File: config.mk
export PLATFORM = ihp-sg13g2
export DESIGN_NAME = hv_bist_ctrl_flat
export DESIGN_NICKNAME = d
export VERILOG_FILES = /design/src/rtl/hv_bist_ctrl_if.sv /design/src/rtl/hv_bist_ctrl.sv /design/src/flat_wrapper.sv
export SDC_FILE = /design/constraint.sdc
export NUM_CORES = 1
export LEC_CHECK = 0
export BUFFER_PORTS_ARGS = -buffer_cell sg13g2_buf_4
export CAP_MARGIN = 20
export CORE_AREA = 20 20 100 96
export DETAILED_ROUTE_END_ITERATION = 12
export DIE_AREA = 0 0 120 116
export PLACE_DENSITY = 0.79
export SLEW_MARGIN = 20
export SYNTH_ARGS = -nofsm -noshare
export SYNTH_HDL_FRONTEND = slang
export SYNTH_SLANG_ARGS = --single-unit
File: constraint.sdc
create_clock -name i_clk -period 1.5 [get_ports i_clk]
set_input_delay 0.15 -clock i_clk [delete_from_list [all_inputs] [get_ports i_clk]]
set_output_delay 0.15 -clock i_clk [all_outputs]
set_load 0.01 [all_outputs]
File: src/rtl/hv_bist_ctrl_if.sv
// Signal bundle between the HV BIST sequencer and its neighbours
// (hv_abist, LBIST engine, HV register/fault logic).
interface hv_bist_ctrl_if;
  logic       i_bist_req;
  logic       i_pwr_rdy;
  logic [5:0] i_abist_status;
  logic       i_lbist_en;
  logic       i_lbist_done;
  logic       i_lbist_pass;
  logic       o_bist_en;
  logic       o_bist_busy;
  logic       o_bist_done;
  logic       o_bist_fail;
  logic [8:0] o_bist_rslt;

  modport master (
    input  i_bist_req, i_pwr_rdy, i_abist_status, i_lbist_en, i_lbist_done, i_lbist_pass,
    output o_bist_en, o_bist_busy, o_bist_done, o_bist_fail, o_bist_rslt
  );

  modport slave (
    output i_bist_req, i_pwr_rdy, i_abist_status, i_lbist_en, i_lbist_done, i_lbist_pass,
    input  o_bist_en, o_bist_busy, o_bist_done, o_bist_fail, o_bist_rslt
  );
endinterface

File: src/rtl/hv_bist_ctrl.sv
// HV-side BIST sequencer: settles the supply, runs analog BIST via hv_abist, hands over to
// LBIST, and publishes a latched 9-bit result word with done/fail flags.
module hv_bist_ctrl #(
  parameter int unsigned CLK_M       = 48,
  parameter int unsigned SETTLE_US   = 10,
  parameter int unsigned ABIST_TO_US = 200,
  parameter int unsigned LBIST_TO_US = 500,
  parameter bit          AUTO_START  = 1'b1
) (
  input  logic           i_clk,
  input  logic           i_rst_n,
  hv_bist_ctrl_if.master bus
);

  localparam int unsigned SettleCyc  = SETTLE_US * CLK_M;
  localparam int unsigned AbistToCyc = ABIST_TO_US * CLK_M;
  localparam int unsigned LbistToCyc = LBIST_TO_US * CLK_M;
  localparam int unsigned MaxCyc =
      (SettleCyc > AbistToCyc) ? ((SettleCyc > LbistToCyc) ? SettleCyc : LbistToCyc)
                               : ((AbistToCyc > LbistToCyc) ? AbistToCyc : LbistToCyc);
  localparam int unsigned CntW = $clog2(MaxCyc + 1);

  localparam logic [CntW-1:0] SettleLast  = CntW'(SettleCyc - 1);
  localparam logic [CntW-1:0] AbistToLast = CntW'(AbistToCyc - 1);
  localparam logic [CntW-1:0] LbistToLast = CntW'(LbistToCyc - 1);
  localparam logic [CntW-1:0] CntMax      = '1;

  localparam logic [2:0] StIdle   = 3'd0;
  localparam logic [2:0] StSettle = 3'd1;
  localparam logic [2:0] StAbist  = 3'd2;
  localparam logic [2:0] StLbist  = 3'd3;
  localparam logic [2:0] StDone   = 3'd4;

  logic [2:0]      state_q, state_d;
  logic [CntW-1:0] cnt_q, cnt_d;
  logic [8:0]      rslt_q, rslt_d;
  logic            fail_q, fail_d;
  logic            bist_en_q, bist_en_d;
  logic            req_q;
  logic            auto_q, auto_d;
  logic            start;
  logic            start_taken;
  logic            counting;

  assign start       = (bus.i_bist_req & ~req_q) | (auto_q & bus.i_pwr_rdy);
  assign start_taken = (state_q == StIdle) & start;
  assign counting    = (state_q == StSettle) | (state_q == StAbist) | (state_q == StLbist);

  always_comb begin
    state_d = state_q;
    rslt_d  = rslt_q;
    case (state_q)
      StIdle: begin
        if (start) begin
          state_d = StSettle;
          rslt_d  = '0;
        end
      end
      StSettle: begin
        if (bus.i_pwr_rdy && cnt_q == SettleLast) state_d = StAbist;
      end
      StAbist: begin
        // Power loss wins over capture and timeout; uncaptured status stays 0.
        if (!bus.i_pwr_rdy) begin
          rslt_d[8] = 1'b1;
          state_d   = StDone;
        end else if (bus.i_lbist_en) begin
          rslt_d[5:0] = bus.i_abist_status;
          state_d     = StLbist;
        end else if (cnt_q == AbistToLast) begin
          rslt_d[7]   = 1'b1;
          rslt_d[5:0] = bus.i_abist_status;
          state_d     = StDone;
        end
      end
      StLbist: begin
        if (!bus.i_pwr_rdy) begin
          rslt_d[8] = 1'b1;
          state_d   = StDone;
        end else if (bus.i_lbist_done) begin
          rslt_d[6] = ~bus.i_lbist_pass;
          state_d   = StDone;
        end else if (cnt_q == LbistToLast) begin
          rslt_d[7:6] = 2'b11;
          state_d     = StDone;
        end
      end
      StDone:  state_d = StIdle;
      default: state_d = StIdle;
    endcase
  end

  always_comb begin
    cnt_d = cnt_q;
    if (state_d != state_q) begin
      cnt_d = '0;
    end else if (state_q == StSettle && !bus.i_pwr_rdy) begin
      cnt_d = '0;
    end else if (counting && cnt_q != CntMax) begin
      cnt_d = cnt_q + 1'b1;
    end
  end

  always_comb begin
    fail_d = fail_q;
    if (start_taken) begin
      fail_d = 1'b0;
    end else if (state_d == StDone) begin
      fail_d = |rslt_d;
    end
  end

  assign auto_d    = start_taken ? 1'b0 : auto_q;
  assign bist_en_d = (state_d == StAbist) | (state_d == StLbist);

  always_ff @(posedge i_clk or negedge i_rst_n) begin
    if (!i_rst_n) begin
      state_q   <= StIdle;
      cnt_q     <= '0;
      rslt_q    <= '0;
      fail_q    <= 1'b0;
      bist_en_q <= 1'b0;
      req_q     <= 1'b0;
      auto_q    <= AUTO_START;
    end else begin
      state_q   <= state_d;
      cnt_q     <= cnt_d;
      rslt_q    <= rslt_d;
      fail_q    <= fail_d;
      bist_en_q <= bist_en_d;
      req_q     <= bus.i_bist_req;
      auto_q    <= auto_d;
    end
  end

  assign bus.o_bist_en   = bist_en_q;
  assign bus.o_bist_busy = (state_q != StIdle);
  assign bus.o_bist_done = (state_q == StDone);
  assign bus.o_bist_fail = fail_q;
  assign bus.o_bist_rslt = rslt_q;

endmodule

File: src/flat_wrapper.sv
// flat-port wrapper written by rule: the top's interface ports become plain ports
module hv_bist_ctrl_flat 
#(
  parameter int unsigned CLK_M       = 48,
  parameter int unsigned SETTLE_US   = 10,
  parameter int unsigned ABIST_TO_US = 200,
  parameter int unsigned LBIST_TO_US = 500,
  parameter bit          AUTO_START  = 1'b1
)
  (i_clk, i_rst_n, bus_i_bist_req, bus_i_pwr_rdy, bus_i_abist_status, bus_i_lbist_en, bus_i_lbist_done, bus_i_lbist_pass, bus_o_bist_en, bus_o_bist_busy, bus_o_bist_done, bus_o_bist_fail, bus_o_bist_rslt);
  hv_bist_ctrl_if bus_i ();
  input  logic i_clk;
  input  logic i_rst_n;
  input wire logic [$bits(bus_i.i_bist_req)-1:0] bus_i_bist_req;
  input wire logic [$bits(bus_i.i_pwr_rdy)-1:0] bus_i_pwr_rdy;
  input wire logic [$bits(bus_i.i_abist_status)-1:0] bus_i_abist_status;
  input wire logic [$bits(bus_i.i_lbist_en)-1:0] bus_i_lbist_en;
  input wire logic [$bits(bus_i.i_lbist_done)-1:0] bus_i_lbist_done;
  input wire logic [$bits(bus_i.i_lbist_pass)-1:0] bus_i_lbist_pass;
  output wire logic [$bits(bus_i.o_bist_en)-1:0] bus_o_bist_en;
  output wire logic [$bits(bus_i.o_bist_busy)-1:0] bus_o_bist_busy;
  output wire logic [$bits(bus_i.o_bist_done)-1:0] bus_o_bist_done;
  output wire logic [$bits(bus_i.o_bist_fail)-1:0] bus_o_bist_fail;
  output wire logic [$bits(bus_i.o_bist_rslt)-1:0] bus_o_bist_rslt;
  assign bus_i.i_bist_req = bus_i_bist_req;
  assign bus_i.i_pwr_rdy = bus_i_pwr_rdy;
  assign bus_i.i_abist_status = bus_i_abist_status;
  assign bus_i.i_lbist_en = bus_i_lbist_en;
  assign bus_i.i_lbist_done = bus_i_lbist_done;
  assign bus_i.i_lbist_pass = bus_i_lbist_pass;
  assign bus_o_bist_en = bus_i.o_bist_en;
  assign bus_o_bist_busy = bus_i.o_bist_busy;
  assign bus_o_bist_done = bus_i.o_bist_done;
  assign bus_o_bist_fail = bus_i.o_bist_fail;
  assign bus_o_bist_rslt = bus_i.o_bist_rslt;
  hv_bist_ctrl #(.CLK_M(CLK_M), .SETTLE_US(SETTLE_US), .ABIST_TO_US(ABIST_TO_US), .LBIST_TO_US(LBIST_TO_US), .AUTO_START(AUTO_START)) u_core (.i_clk(i_clk), .i_rst_n(i_rst_n), .bus(bus_i));
endmodule
# --- Word-level counts from Yosys, hierarchy flattened ---
# Index checks and enable logic that the tools add are counted.
op_classes:
  n_addsub: 1
  multipliers: 0
  n_div: 0
  n_lt_le_gt_ge: 0
  eq_ne: 12
  n_shift: 0
  n_mux: 29
  n_bitwise: 9
  n_reduce_logical: 9
op_table:
  columns: ["operator", "count"]
  rows:
  - ["2-to-1 mux 15 bit", 3]
  - ["2-to-1 mux 3 bit", 8]
  - ["2-to-1 mux 6 bit", 3]
  - ["adder 15 x 1 -> 15 bit, second input constant", 1]
  - ["== test 15 x 14 -> 1 bit, second input constant", 1]
  - ["== test 15 bit, second input constant", 1]
  - ["== test 15 x 9 -> 1 bit, second input constant", 1]
  - ["inequality test 15 bit, second input constant", 1]
  - ["== test 3 x 2 -> 1 bit, second input constant", 4]
  - ["case mux 3 bit (4 select lines)", 1]
  - ["case mux 6 bit (2 select lines)", 1]
  - ["2-to-1 mux 9 bit", 1]
  - ["OR reduction 9 bit", 1]
  - ["2-to-1 mux 1 bit", 8]
  - ["== test 3 bit, second input constant", 2]
  - ["case mux 2 bit (3 select lines)", 1]
  - ["nonzero test 3 bit", 2]
  - ["2-to-1 mux 2 bit", 2]
  - ["bitwise OR 1 bit", 4]
  - ["AND 1 bit", 3]
  - ["== test 3 x 1 -> 1 bit, second input constant", 1]
  - ["logical AND 1 bit", 3]
  - ["logical NOT 3 bit", 1]
  - ["inequality test 3 bit", 1]
  - ["other kinds (4)", 5]
word_totals:
  ff_bits: 31
  latch_bits: 0
  ramBits: 0
  rom_bits: 0
  output_inout_bits: 13
  memories: 0

# --- Depth between registers and ports, before layout ---
# Gate-level depths: netlist (run 1).
depth:
  word_depth: 8
  depth_mapped: 8

# --- Worst setup path before layout (run 1) ---
# Ideal clock, no wire load.
synth_timing:
  path_type: "reg-to-reg"
  start: "register u_core.cnt_q[2]"
  end: "register u_core.cnt_q[0]"
  t_arrival_ns: 1.161
  slack_ns: 0.219
  path_stages_with_launch: 9
  path_buffers: 2
  cell_sequence: "dfrbpq_1 -> and4_2 -> and4_1 -> buf_8 -> nand3b_1 -> a221oi_1 -> or4_1 -> buf_2 -> nor2_1"
synth_between:
  elab_chain_cells: 7
  word_cells_on_any_way: 17
synth_rtl:
  columns: ["item", "line_no", "rtl"]
  rows:
  - ["start: declaration", "hv_bist_ctrl.sv:35", "logic [CntW-1:0] cnt_q, cnt_d;"]
  - ["start signal: assignment", "hv_bist_ctrl.sv:127", "cnt_q <= cnt_d;"]
  - ["== test 15 bit / == test 15 x 14 -> 1 bit (equally long branches)", "hv_bist_ctrl.sv:83, hv_bist_ctrl.sv:70", null]
  - ["2-to-1 mux 3 bit, on equally long branches", "hv_bist_ctrl.sv:83, hv_bist_ctrl.sv:70", null]
  - ["2-to-1 mux 3 bit, on equally long branches", "hv_bist_ctrl.sv:80, hv_bist_ctrl.sv:67", null]
  - ["2-to-1 mux 3 bit, on equally long branches", "hv_bist_ctrl.sv:77, hv_bist_ctrl.sv:64", null]
  - ["case mux 3 bit (4 select lines)", "hv_bist_ctrl.sv:52", "case (state_q)"]
  - ["inequality test 3 bit", "hv_bist_ctrl.sv:95", "if (state_d != state_q) begin"]
  - ["nonzero test 3 bit (no line) / 2-to-1 mux 15 bit (equally long branches)", null, null]
# Several ways; a longest one is shown, not always the timed one.
# A chain may end at the register's enable or synchronous reset.

# --- Worst setup path in the final report (run 1) ---
layout_timing:
  start: "register u_core.cnt_q[6]"
  end: "register u_core.fail_q, in the netlist u_core.bus.o_bist_fail"
layout_between:
  word_cells_on_any_way: 30
layout_lines:
  columns: ["item", "line_no", "rtl"]
  rows:
  - ["== test 15 bit / == test 15 x 14 -> 1 bit (equally long branches)", "hv_bist_ctrl.sv:83, hv_bist_ctrl.sv:70", null]
  - ["2-to-1 mux 3 bit, on equally long branches", "hv_bist_ctrl.sv:83, hv_bist_ctrl.sv:70", null]
  - ["2-to-1 mux 3 bit, on equally long branches", "hv_bist_ctrl.sv:80, hv_bist_ctrl.sv:67", null]
  - ["2-to-1 mux 3 bit, on equally long branches", "hv_bist_ctrl.sv:77, hv_bist_ctrl.sv:64", null]
  - ["case mux 3 bit (4 select lines) (*)", "hv_bist_ctrl.sv:52", null]
  - ["named net u_core.state_d[2]", "hv_bist_ctrl.sv:34", "logic [2:0] state_q, state_d;"]
  - ["== test 3 bit (*)", "hv_bist_ctrl.sv:108", "end else if (state_d == StDone) begin"]
  - ["nonzero test 2 bit (no line) (*)", null, null]
  - ["end signal: assignment", "hv_bist_ctrl.sv:129", "fail_q <= fail_d;"]
  - ["end: declaration", "hv_bist_ctrl.sv:37", "logic fail_q, fail_d;"]
# Mark *: on every way through the listed nets, which the timed path passes. The rest lies on a longest branch. The select of a mux whose other input is x is not followed.

==> metrics, run 1 <==
Worst Hold Class in2reg; Leak 0.142 uW; Yosys reg bits 30; Syn Std Cell Area 0.00320 sq mm; Setup crit start kind flop; Critical Path Source u_core.cnt_q[6]; total routed wirelength 5.89 mm; CTS clock-pin slew for the worst setup and hold paths 0.04 ns; critical-path maximum fanout 5; Final Wtd Congestion 0.481; Metal4 usage 0.0333%; GRT Total Usage 6.29%; FF-to-FF Start u_core.cnt_q[6]; crit-path max cell delay 0.24 ns; Switching Share 19.7%; post-synthesis sequential area ratio 46.0%; CTS Buffer Depth 2; Final setup viols 0; PD cells 499 mW/mm^2; ANT nets after route 0; CP Capture Point u_core.bus.o_bist_fail; reg2reg end u_core.bus.o_bist_fail; Critical Path Sink Type flop; fin. max-slew vios 0; largest cells by area after synthesis dfrbpq_1, nor2_1, nand2_1, xnor2_1, o21ai_1; Clock Latency Late Sink 0.22 ns; Crit Path Class reg2reg; Ant. Diodes 0; DRC viols 0; Int Pwr 1530 uW; total core area 0.00572 sq mm; CP Buf/Inv Count 2; H-tree depth 3; WL per Instance 22.7 um; CTS tree built; Mapped Cells 209; well tap count 0; Starting Density 55.9%; Synth area leader dfrbpq_1; Die Height 116 um; gr busiest metal Metal2; CP Depth 8; worst slew pin tran 0.283 ns; Slew headroom 88.7%; Die Footprint 0.0139 sq mm; Max-Cap Viols 0; clk sink count 30; Ys Warns 1; sequential power share 62.8%; Top delay family on crit path simple AND/OR/NAND/NOR gates; outcome completed; vias per cell 6.29; largest net degree at the start of global routing 9; TritonCTS Buffers 9; Site Rows 19; fin crit share 95.8%; Port Buf Inserts 25; syn avg cell area 15.3 sq um; Worst R2R Path Depth 8; Metal3 Use GR 10.3%; Critical Path AT 1.54 ns; Synthesized Nets 222; library cells used by synthesis 29; R2R Setup Slk 0.06 ns; fmax 696 MHz; GR Util Metal2 15.2%; IO Pins 26; number of max-fanout violations in the final report 0; clk root buf buf_4; Psw 377 uW; crit-path cells buf_2 -> nor2b_1 -> and4_2 -> nand3b_1 -> buf_1 -> a221oi_1 -> nor2_1 -> mux2_1; vias in the first global route 1653; via count 1628; Clk pwr share 21.6%; Peak VDD IR 2.95 mV; nets 272; hold path startpoint bus_i_abist_status[0]; pre-CTS setup slack 0.0728 ns; die width 120 um; DR pass1 iterations 4; first-pass GRT wire length 9.57 mm; Fin Setup TNS 0 ns; Final min period 1.44 ns; ratio of cells with drive above 1 in the final layout 17.4%; critical path required time 1.61 ns; setup ws final 0.0635 ns; clk_skew 0.00526 ns; Crit-path slowest cell dfrbpq_1; RSZ-0062 raised after global routing false; area fraction of the dominant cell type after synthesis 46.0%; Area growth, synth to finish 19.9%; final hold violations 0; gr ovfl total 0; part of the power in combinational logic 15.6%; Post-DP HPWL 4.60 mm; DR iter-0 viols 151; initial antenna violation count 0
## placed cells by master (no fill, tap or decap), types with 3 or more instances in the layout
cell type,count
a21oi_1,10
a221oi_1,4
and2_1,4
and4_1,3
and4_2,3
buf_1,15
buf_2,3
buf_4,34
dfrbpq_1,30
inv_1,17
nand2_1,25
nand2b_1,6
nand3_1,4
nand4_1,6
nor2_1,29
nor2b_1,6
nor3_1,7
nor4_1,5
nor4_2,3
o21ai_1,14
or3_1,3
xnor2_1,12
## sequential cells by signal, summed over array words and instances (netlist names)
register and cells:
u_core.bus.o_bist_rslt 9, u_core.auto_q 1, u_core.cnt_q 15, u_core.req_q 1, u_core.bus.o_bist_fail 1, u_core.state_q 3
## metal layers
layer / up-vias / wire [um]
Metal5: - / 46
Metal4: 6 / 166
Metal3: 40 / 2720
Metal2: 742 / 2960
Metal1: 840 / -
## cell families after synthesis
| logic type | after synthesis | share of synthesized area [%] |
|---|---|---|
| AOI/OAI and AO/OA | 30 | 9.42 |
| and+or+nand+nor | 111 | 32.3 |
| DFF | 30 | 46.0 |
| xor gates and xnor gates | 14 | 6.36 |
| muxes | 2 | 1.14 |
| buffers and inverters | 22 | 4.77 |
## final cells by class
class / instances / area (sq um)
fillers: 283 / 1890
clock inverters: 2 / 10.9
flip-flops and latches: 30 / 1470
inverters: 15 / 81.6
repair buffers: 46 / 562
multi-input cells: 157 / 1580
clock buffers: 9 / 131
## per-stage QoR
| stage | utilization (%) | std cells | cell area, sq um | hold slack, ns | power [uW] |
|---|---|---|---|---|---|
| after floorplan | - | 209 | 3200 | 0.182 | 1370 |
| after global placement | 64.0 | 246 | 3660 | 0.246 | 1500 |
| after detailed placement | 64.0 | 246 | 3660 | 0.246 | 1500 |
| after CTS | 66.5 | 257 | 3800 | 0.0107 | 1920 |
| after global routing | 67.0 | 259 | 3830 | 0.0631 | 1990 |
| final | 67.0 | 259 | 3830 | 0.0869 | 1910 |
## power groups by stage
stage,clock network [uW],registers (uW),logic (uW)
after detailed placement,0,1210,289
after global placement,0,1210,286
after floorplan,0,1210,163
final,413,1200,298
after CTS,424,1200,294
after global routing,456,1200,328
## worst min-delay path by stage
stage                           endpoint  cells past startpoint
4_1_cts                     u_core.req_q                      1
3_5_place_dp                u_core.req_q                      1
3_3_place_gp                u_core.req_q                      1
5_1_grt        u_core.bus.o_bist_rslt[0]                      3
6_report       u_core.bus.o_bist_rslt[0]                      3
2_1_floorplan               u_core.req_q                      0
## worst min-delay path: stages
cell     delay (ns)
buf_4          0.06
nand2_1        0.03
o21ai_1        0.04
## cell usage after synthesis
| library cell | count |
|---|---|
| and2_1 | 4 |
| o21ai_1 | 14 |
| nor4_1 | 5 |
| and3_1 | 2 |
| and4_1 | 4 |
| nand3_1 | 4 |
| a21o_1 | 2 |
| dfrbpq_1 | 30 |
| nor4_2 | 3 |
| and4_2 | 2 |
| or2_1 | 2 |
| xnor2_1 | 12 |
| nor2b_1 | 6 |
| buf_8 | 1 |
| inv_1 | 15 |
| a221oi_1 | 4 |
| buf_2 | 2 |
| nand3b_1 | 2 |
| buf_1 | 4 |
| nor3_1 | 7 |
| xor2_1 | 2 |
| a21oi_1 | 10 |
| nor2_1 | 29 |
| or3_1 | 3 |
| nand2b_1 | 6 |
| nand2_1 | 25 |
| nand4_1 | 6 |
| or4_1 | 1 |
| mux2_1 | 2 |
## what timing repair did
action | in CTS | in global routing
setup endpoints to repair | 0 | 12
endpoints found under the hold margin | 0 | 1
setup buffers | 0 | 1
resized for setup | 0 | 1
hold buffers | 0 | 1
No activity file was read; power rests on OpenSTA's default activity.
==> run 2, diff against run 1 <==
--- a/config.mk
+++ b/config.mk
@@ -5,12 +5,13 @@
 export SDC_FILE = /design/constraint.sdc
 export NUM_CORES = 1
 export LEC_CHECK = 0
+export ABC_AREA = 1
 export BUFFER_PORTS_ARGS = -buffer_cell sg13g2_buf_4
 export CAP_MARGIN = 20
-export CORE_AREA = 20 20 100 96
+export CORE_AREA = 20 20 99 94
 export DETAILED_ROUTE_END_ITERATION = 12
-export DIE_AREA = 0 0 120 116
-export PLACE_DENSITY = 0.79
+export DIE_AREA = 0 0 119 114
+export PLACE_DENSITY = 0.8
 export SLEW_MARGIN = 20
 export SYNTH_ARGS = -nofsm -noshare
 export SYNTH_HDL_FRONTEND = slang
==> metrics, run 2 <==
ratio of cells with drive above 1 in the final layout 21.2% (+3.8 points); Critical Path Sink Type flop; die width 119 um (-0.83%); synth cell count leaders nand2_1, nor2_1, dfrbpq_1; crit-path max cell delay 0.20 ns (-0.04 ns); most common cell after layout, fill and taps aside nand2_1; ANT nets after route 0 (unchanged); Metal4 WL 283 um (+70%); Crit-path slowest cell dfrbpq_2; Die Footprint 0.0136 sq mm (-2.5%); first-pass GRT wire length 8.53 mm (-11%); Clock Latency Late Sink 0.22 ns (about the same); Die Height 114 um (-1.7%); main flop type after synthesis dfrbpq_1; gr ovfl total 0 (unchanged); fmax 700 MHz (+0.61%); well tap count 0 (unchanged); Placed Area 0.00347 sq mm (-5.3%); crit-path cells nand2_2 -> nor2_2 -> nand3_1 -> nor2_2 -> inv_2 -> nand2_1 -> nand3b_1 -> xnor2_1 -> nand2_2 -> buf_8 -> nor2_1; Metal2 wire length 2.90 mm (-2.1%); Crit Path Class reg2reg; utilization after layout 69.8% (+2.8 points); Ant. Diodes 0 (unchanged); final instance area 0.00374 sq mm (-2.5%); DR iter-0 viols 66 (-56%); Final Wtd Congestion 0.472 (-1.8%); Slew headroom 91.5% (+2.8 points); fin. max-slew vios 0 (unchanged); Leak 0.117 uW (-18%); clk sink count 30 (unchanged); Starting Density 57.6% (+1.8 points); R2R Setup Slk 0.07 ns (about the same); largest net degree at the start of global routing 9 (unchanged); Setup crit start kind flop; Post-DP HPWL 4.12 mm (-11%); register cell area after layout 0.00148 sq mm (+0.37%); Final setup viols 0 (unchanged); area of the multi-input gates 0.00144 sq mm (-9.0%); Synthesized Nets 235 (+5.9%); clk root buf buf_4; Max-Cap Viols 0 (unchanged); WL per Instance 19.7 um (-14%); initial antenna violation count 0 (unchanged); total routed wirelength 5.39 mm (-8.5%); total core area 0.00536 sq mm (-6.4%); Peak VDD IR 5.95 mV (+100%); IO Pins 26 (unchanged); top-count cell post-synth nand2_1; nets 287 (+5.5%); Critical Path AT 1.52 ns (-0.02 ns); vias in the first global route 1499 (-9.3%); total power 1560 uW (-18%); Syn Std Cell Area 0.00309 sq mm (-3.5%); worst slew pin tran 0.214 ns (-0.0693 ns); Ys Warns 1 (unchanged); outcome completed; fill count 287 (+1.4%); GRT Total Usage 5.72% (-0.57 points); cts hold-fix bufs 0 (unchanged); H-tree depth 3 (unchanged); syn avg cell area 13.9 sq um (-9.1%); area fraction of the dominant cell type after synthesis 47.6% (+1.6 points); Fin Setup TNS 0 ns (unchanged); setup ws final 0.0722 ns (+0.00867 ns); Port Buf Inserts 25 (unchanged); library cells used by synthesis 25 (-14%); pre-CTS setup slack 0.0310 ns (-0.0418 ns); RSZ-0062 raised after global routing true; largest register by flop count u_core.cnt_q; number of flip-flops in the largest register 15 (unchanged); number of max-fanout violations in the final report 0 (unchanged); CTS tree built; clk_skew 0.00573 ns (+0.000472 ns); DR pass1 iterations 4 (unchanged); most frequent cells in the layout nand2_1, buf_4, nor2_1, inv_1, dfrbpq_1; vias per cell 5.58 (-11%); Mapped Cells 222 (+6.2%); Metal3 routed WL 2.21 mm (-19%); Site Rows 18 (-1); via count 1530 (-6.0%); fin crit share 95.2% (-0.58 points); DRC viols 0 (unchanged); Worst Hold Class in2reg; critical-path maximum fanout 8 (+3); PD cells 418 mW/mm^2 (-16%); final hold violations 0 (unchanged); Final min period 1.43 ns (-0.00867 ns); Synth area leader dfrbpq_1; post-synthesis sequential area ratio 47.6% (+1.6 points); TritonCTS Buffers 9 (unchanged); largest cells by area after synthesis dfrbpq_1, nand2_1, nor2_1, nand3_1, inv_1; CTS clock-pin slew for the worst setup and hold paths 0.04 ns (about the same); Yosys reg bits 30 (unchanged); CTS Buffer Depth 2 (unchanged); Area growth, synth to finish 21.1%; critical path required time 1.59 ns (-0.02 ns)
## run 2: cell count changes after synthesis, sizes merged, moves of 4 or more
cell    delta
nand2     +22
nand3     +14
inv       +12
nor2       +7
and4       -6
nor4       -6
a21oi      -5
nand4      -5
a221oi     -4
xnor2      -4
## run 2: power breakdown
| part | switching [uW] | internal (uW) |
|---|---|---|
| logic | 31.6 | 36.1 |
| registers | 4.78 | 1090 |
| clock network | 181 | 223 |
| total | 217 | 1340 |
## run 2: timing repair
action | CTS | global route
hold endpoints to repair | 0 | 0
setup buffers | 0 | 9
setup endpoints to repair | 0 | 16
gates resized for setup | 0 | 16
## run 2: path summary, 6_finish.rpt
| check | startpoint | endpoint | cells past startpoint |
|---|---|---|---|
| setup / recovery | u_core.cnt_q[0] | u_core.cnt_q[8] | 11 |
| hold / removal | bus_i_bist_req | u_core.req_q | 1 |
| setup reg to reg | u_core.cnt_q[0] | u_core.cnt_q[8] | 11 |
| hold reg to reg | u_core.auto_q | u_core.auto_q | 1 |
| max in group asynchronous | i_rst_n | u_core.cnt_q[11] | 3 |
| min in group asynchronous | i_rst_n | u_core.bus.o_bist_rslt[0] | 1 |
## run 2: layout make-up
type                            instances  area share [%]
Clock buffer                            9            3.50
Clock inverter                          2           0.291
Inverter                               27            4.03
Multi-Input combinational cell        161            38.4
Timing Repair Buffer                   45            14.3
Sequential cell                        30            39.5
## run 2: worst max-delay path: cells and delay by family (launching register included)
kind	cells	cell delay, ns
simple gates	8	0.84
flops	1	0.20
buf+inv	2	0.15
xor+xnor	1	0.12
## run 2: layer usage
layer | up-vias | share of wire (%) | global-route usage (%)
Metal2 | 653 | 54 | 14.6
Metal3 | 48 | 41 | 9.05
Metal1 | 829 | - | -
Metal4 | 0 | 5.3 | 0
Metal5 | - | 0 | 0
## run 2: logic make-up after synthesis
group	after synthesis	share of synthesized area [%]
AND/OR/NAND/NOR	134	35.9
buffers and inverters	31	6.82
flip-flops	30	47.6
AO/OA/AOI/OAI	18	5.47
XOR/XNOR	9	4.23
## run 2: through the flow
stage                     hold WS (ns)  std cells
final                           0.0274        274
after global routing           0.00418        274
after CTS                       0.0216        265
after detailed placement         0.249        254
after global placement           0.246        254
after floorplan                  0.182        222
==> run 3, diff against run 2 <==
==> constraint.sdc (replaced) <==
create_clock -name i_clk -period 1.5 [get_ports i_clk]
set_input_delay 0.15 -clock i_clk [delete_from_list [all_inputs] [get_ports i_clk]]
set_output_delay 0.15 -clock i_clk [all_outputs]
set_load 0.1 [all_outputs]
==> metrics, run 3 (synthesis gave the netlist of run 2 again) <==
initial antenna violation count 0 (unchanged); clk root buf buf_4; CTS tree built; crit-path max cell delay 0.20 ns (about the same); Post-DP HPWL 4.14 mm (+0.65%); largest net degree at the start of global routing 9 (unchanged); Placed Area 0.00352 sq mm (+1.5%); worst slew pin tran 0.236 ns (+0.0224 ns); Port Buf Inserts 25 (unchanged); DR pass1 iterations 4 (unchanged); Setup crit start kind flop; DRC viols 0 (unchanged); nets 294 (+2.4%); Final min period 1.48 ns (+0.0554 ns); via count 1533 (+0.20%); outcome completed; most frequent cells in the layout nand2_1, buf_4, nor2_1, inv_1, buf_1; die width 119 um (unchanged); Peak VDD IR 3.36 mV (-44%); final instance area 0.00387 sq mm (+3.4%); setup ws final 0.0168 ns (-0.0554 ns); Critical Path AT 1.58 ns (+0.06 ns); CTS Buffer Depth 2 (unchanged); fmax 674 MHz (-3.7%); Metal3 routed WL 2.34 mm (+5.7%); fin crit share 98.9% (+3.7 points); total routed wirelength 5.62 mm (+4.3%); pre-CTS setup slack 0.0616 ns (+0.0306 ns); most common cell after layout, fill and taps aside nand2_1; Leak 0.115 uW (-1.7%); number of flip-flops in the largest register 15 (unchanged); final hold violations 0 (unchanged); first-pass GRT wire length 8.77 mm (+2.8%); well tap count 0 (unchanged); Clock Latency Late Sink 0.22 ns (about the same); Fin Setup TNS 0 ns (unchanged); Final setup viols 0 (unchanged); Area growth, synth to finish 25.3%; ratio of cells with drive above 1 in the final layout 21.7% (+0.51 points); Site Rows 18 (unchanged); Worst Hold Class in2reg; clk_skew 0.00814 ns (+0.00241 ns); Final Wtd Congestion 0.472 (about the same); Ant. Diodes 0 (unchanged); Die Height 114 um (unchanged); vias per cell 5.36 (-4.0%); Metal4 WL 97 um (-66%); fin. max-slew vios 0 (unchanged); total core area 0.00536 sq mm (unchanged); Slew headroom 90.6% (-0.89 points); Crit-path slowest cell dfrbpq_2; DR iter-0 viols 74 (+12%); critical path required time 1.60 ns (about the same); utilization after layout 72.2% (+2.4 points); Max-Cap Viols 0 (unchanged); Crit Path Class reg2reg; crit-path cells nand2_2 -> nor2_2 -> nand3_1 -> buf_1 -> nor2_2 -> inv_1 -> nand2_1 -> nand3b_1 -> xnor2_1 -> nand2_2 -> buf_2 -> nor2_1; IO Pins 26 (unchanged); largest register by flop count u_core.cnt_q; H-tree depth 3 (unchanged); clk sink count 30 (unchanged); Critical Path Sink Type flop; gr ovfl total 0 (unchanged); WL per Instance 19.7 um (about the same); Die Footprint 0.0136 sq mm (unchanged); CTS clock-pin slew for the worst setup and hold paths 0.04 ns (about the same); vias in the first global route 1534 (+2.3%); TritonCTS Buffers 9 (unchanged); Metal2 wire length 3.19 mm (+10%); number of max-fanout violations in the final report 0 (unchanged); Starting Density 57.6% (unchanged); PD cells 425 mW/mm^2 (+1.7%); GRT Total Usage 5.97% (+0.25 points); ANT nets after route 0 (unchanged); critical-path maximum fanout 5 (-3)
## run 3: cell count changes in the layout (fill, tap and decap cells not counted), moves of 2 or more
cell      change
dfrbpq_2      +3
buf_8         +2
dfrbpq_1      -3
buf_1        +10
## run 3: what timing repair did
item / in CTS / in global routing
setup endpoints to repair: 0 / 16
hold endpoints to repair: 0 / 1
hold buffers: 0 / 1
setup buffers: 0 / 13
resized for setup: 0 / 15
## run 3: critical path, delay by kind of cell (launching register included)
family | cells | cell delay [ns]
xor+xnor | 1 | 0.12
flops | 1 | 0.20
simple gates | 8 | 0.74
buf+inv | 3 | 0.29
## run 3: layout make-up
| type | instances | area, sq um |
|---|---|---|
| clock buffer | 14 | 167 |
| clock inverter | 2 | 10.9 |
| fill | 258 | 1490 |
| inverter | 27 | 149 |
| multi-input combinational | 161 | 1440 |
| sequential | 30 | 1480 |
| timing repair buffer | 52 | 621 |
## run 3: path summary, 6_finish.rpt
| path | cells after the start | end | start | slack, ns |
|---|---|---|---|---|
| hold / removal | 3 | u_core.bus.o_bist_rslt[0] | bus_i_abist_status[0] | 0.12 |
| setup reg to reg | 12 | u_core.cnt_q[6] | u_core.cnt_q[0] | 0.02 |
| min in group asynchronous | 1 | u_core.cnt_q[4] | i_rst_n | 0.13 |
| setup / recovery | 12 | u_core.cnt_q[6] | u_core.cnt_q[0] | 0.02 |
| hold reg to reg | 1 | u_core.auto_q | u_core.auto_q | 0.30 |
| max in group asynchronous | 2 | u_core.cnt_q[14] | i_rst_n | 1.06 |
## run 3: where the power goes
part,switching (uW),internal [uW],total (uW)
Combinational,46.0,41.0,87.1
Clock,205,260,466
Sequential,4.48,1090,1090
## run 3: per-stage QoR
step / hold WS [ns] / cells / power [uW]
2_1_floorplan: 0.182 / 222 / 1140
3_3_place_gp: 0.247 / 256 / 1180
3_5_place_dp: 0.247 / 256 / 1180
4_1_cts: 0.0125 / 272 / 1640
5_1_grt: 0.0900 / 286 / 1690
6_report: 0.118 / 286 / 1640
## run 3: layer usage
layer / up-vias / track usage [%] / part of all wire [%]
Metal1: 844 / - / -
Metal2: 671 / 15.2 / 57
Metal3: 18 / 9.45 / 42
Metal4: 0 / 0 / 1.7
Metal5: - / 0 / 0
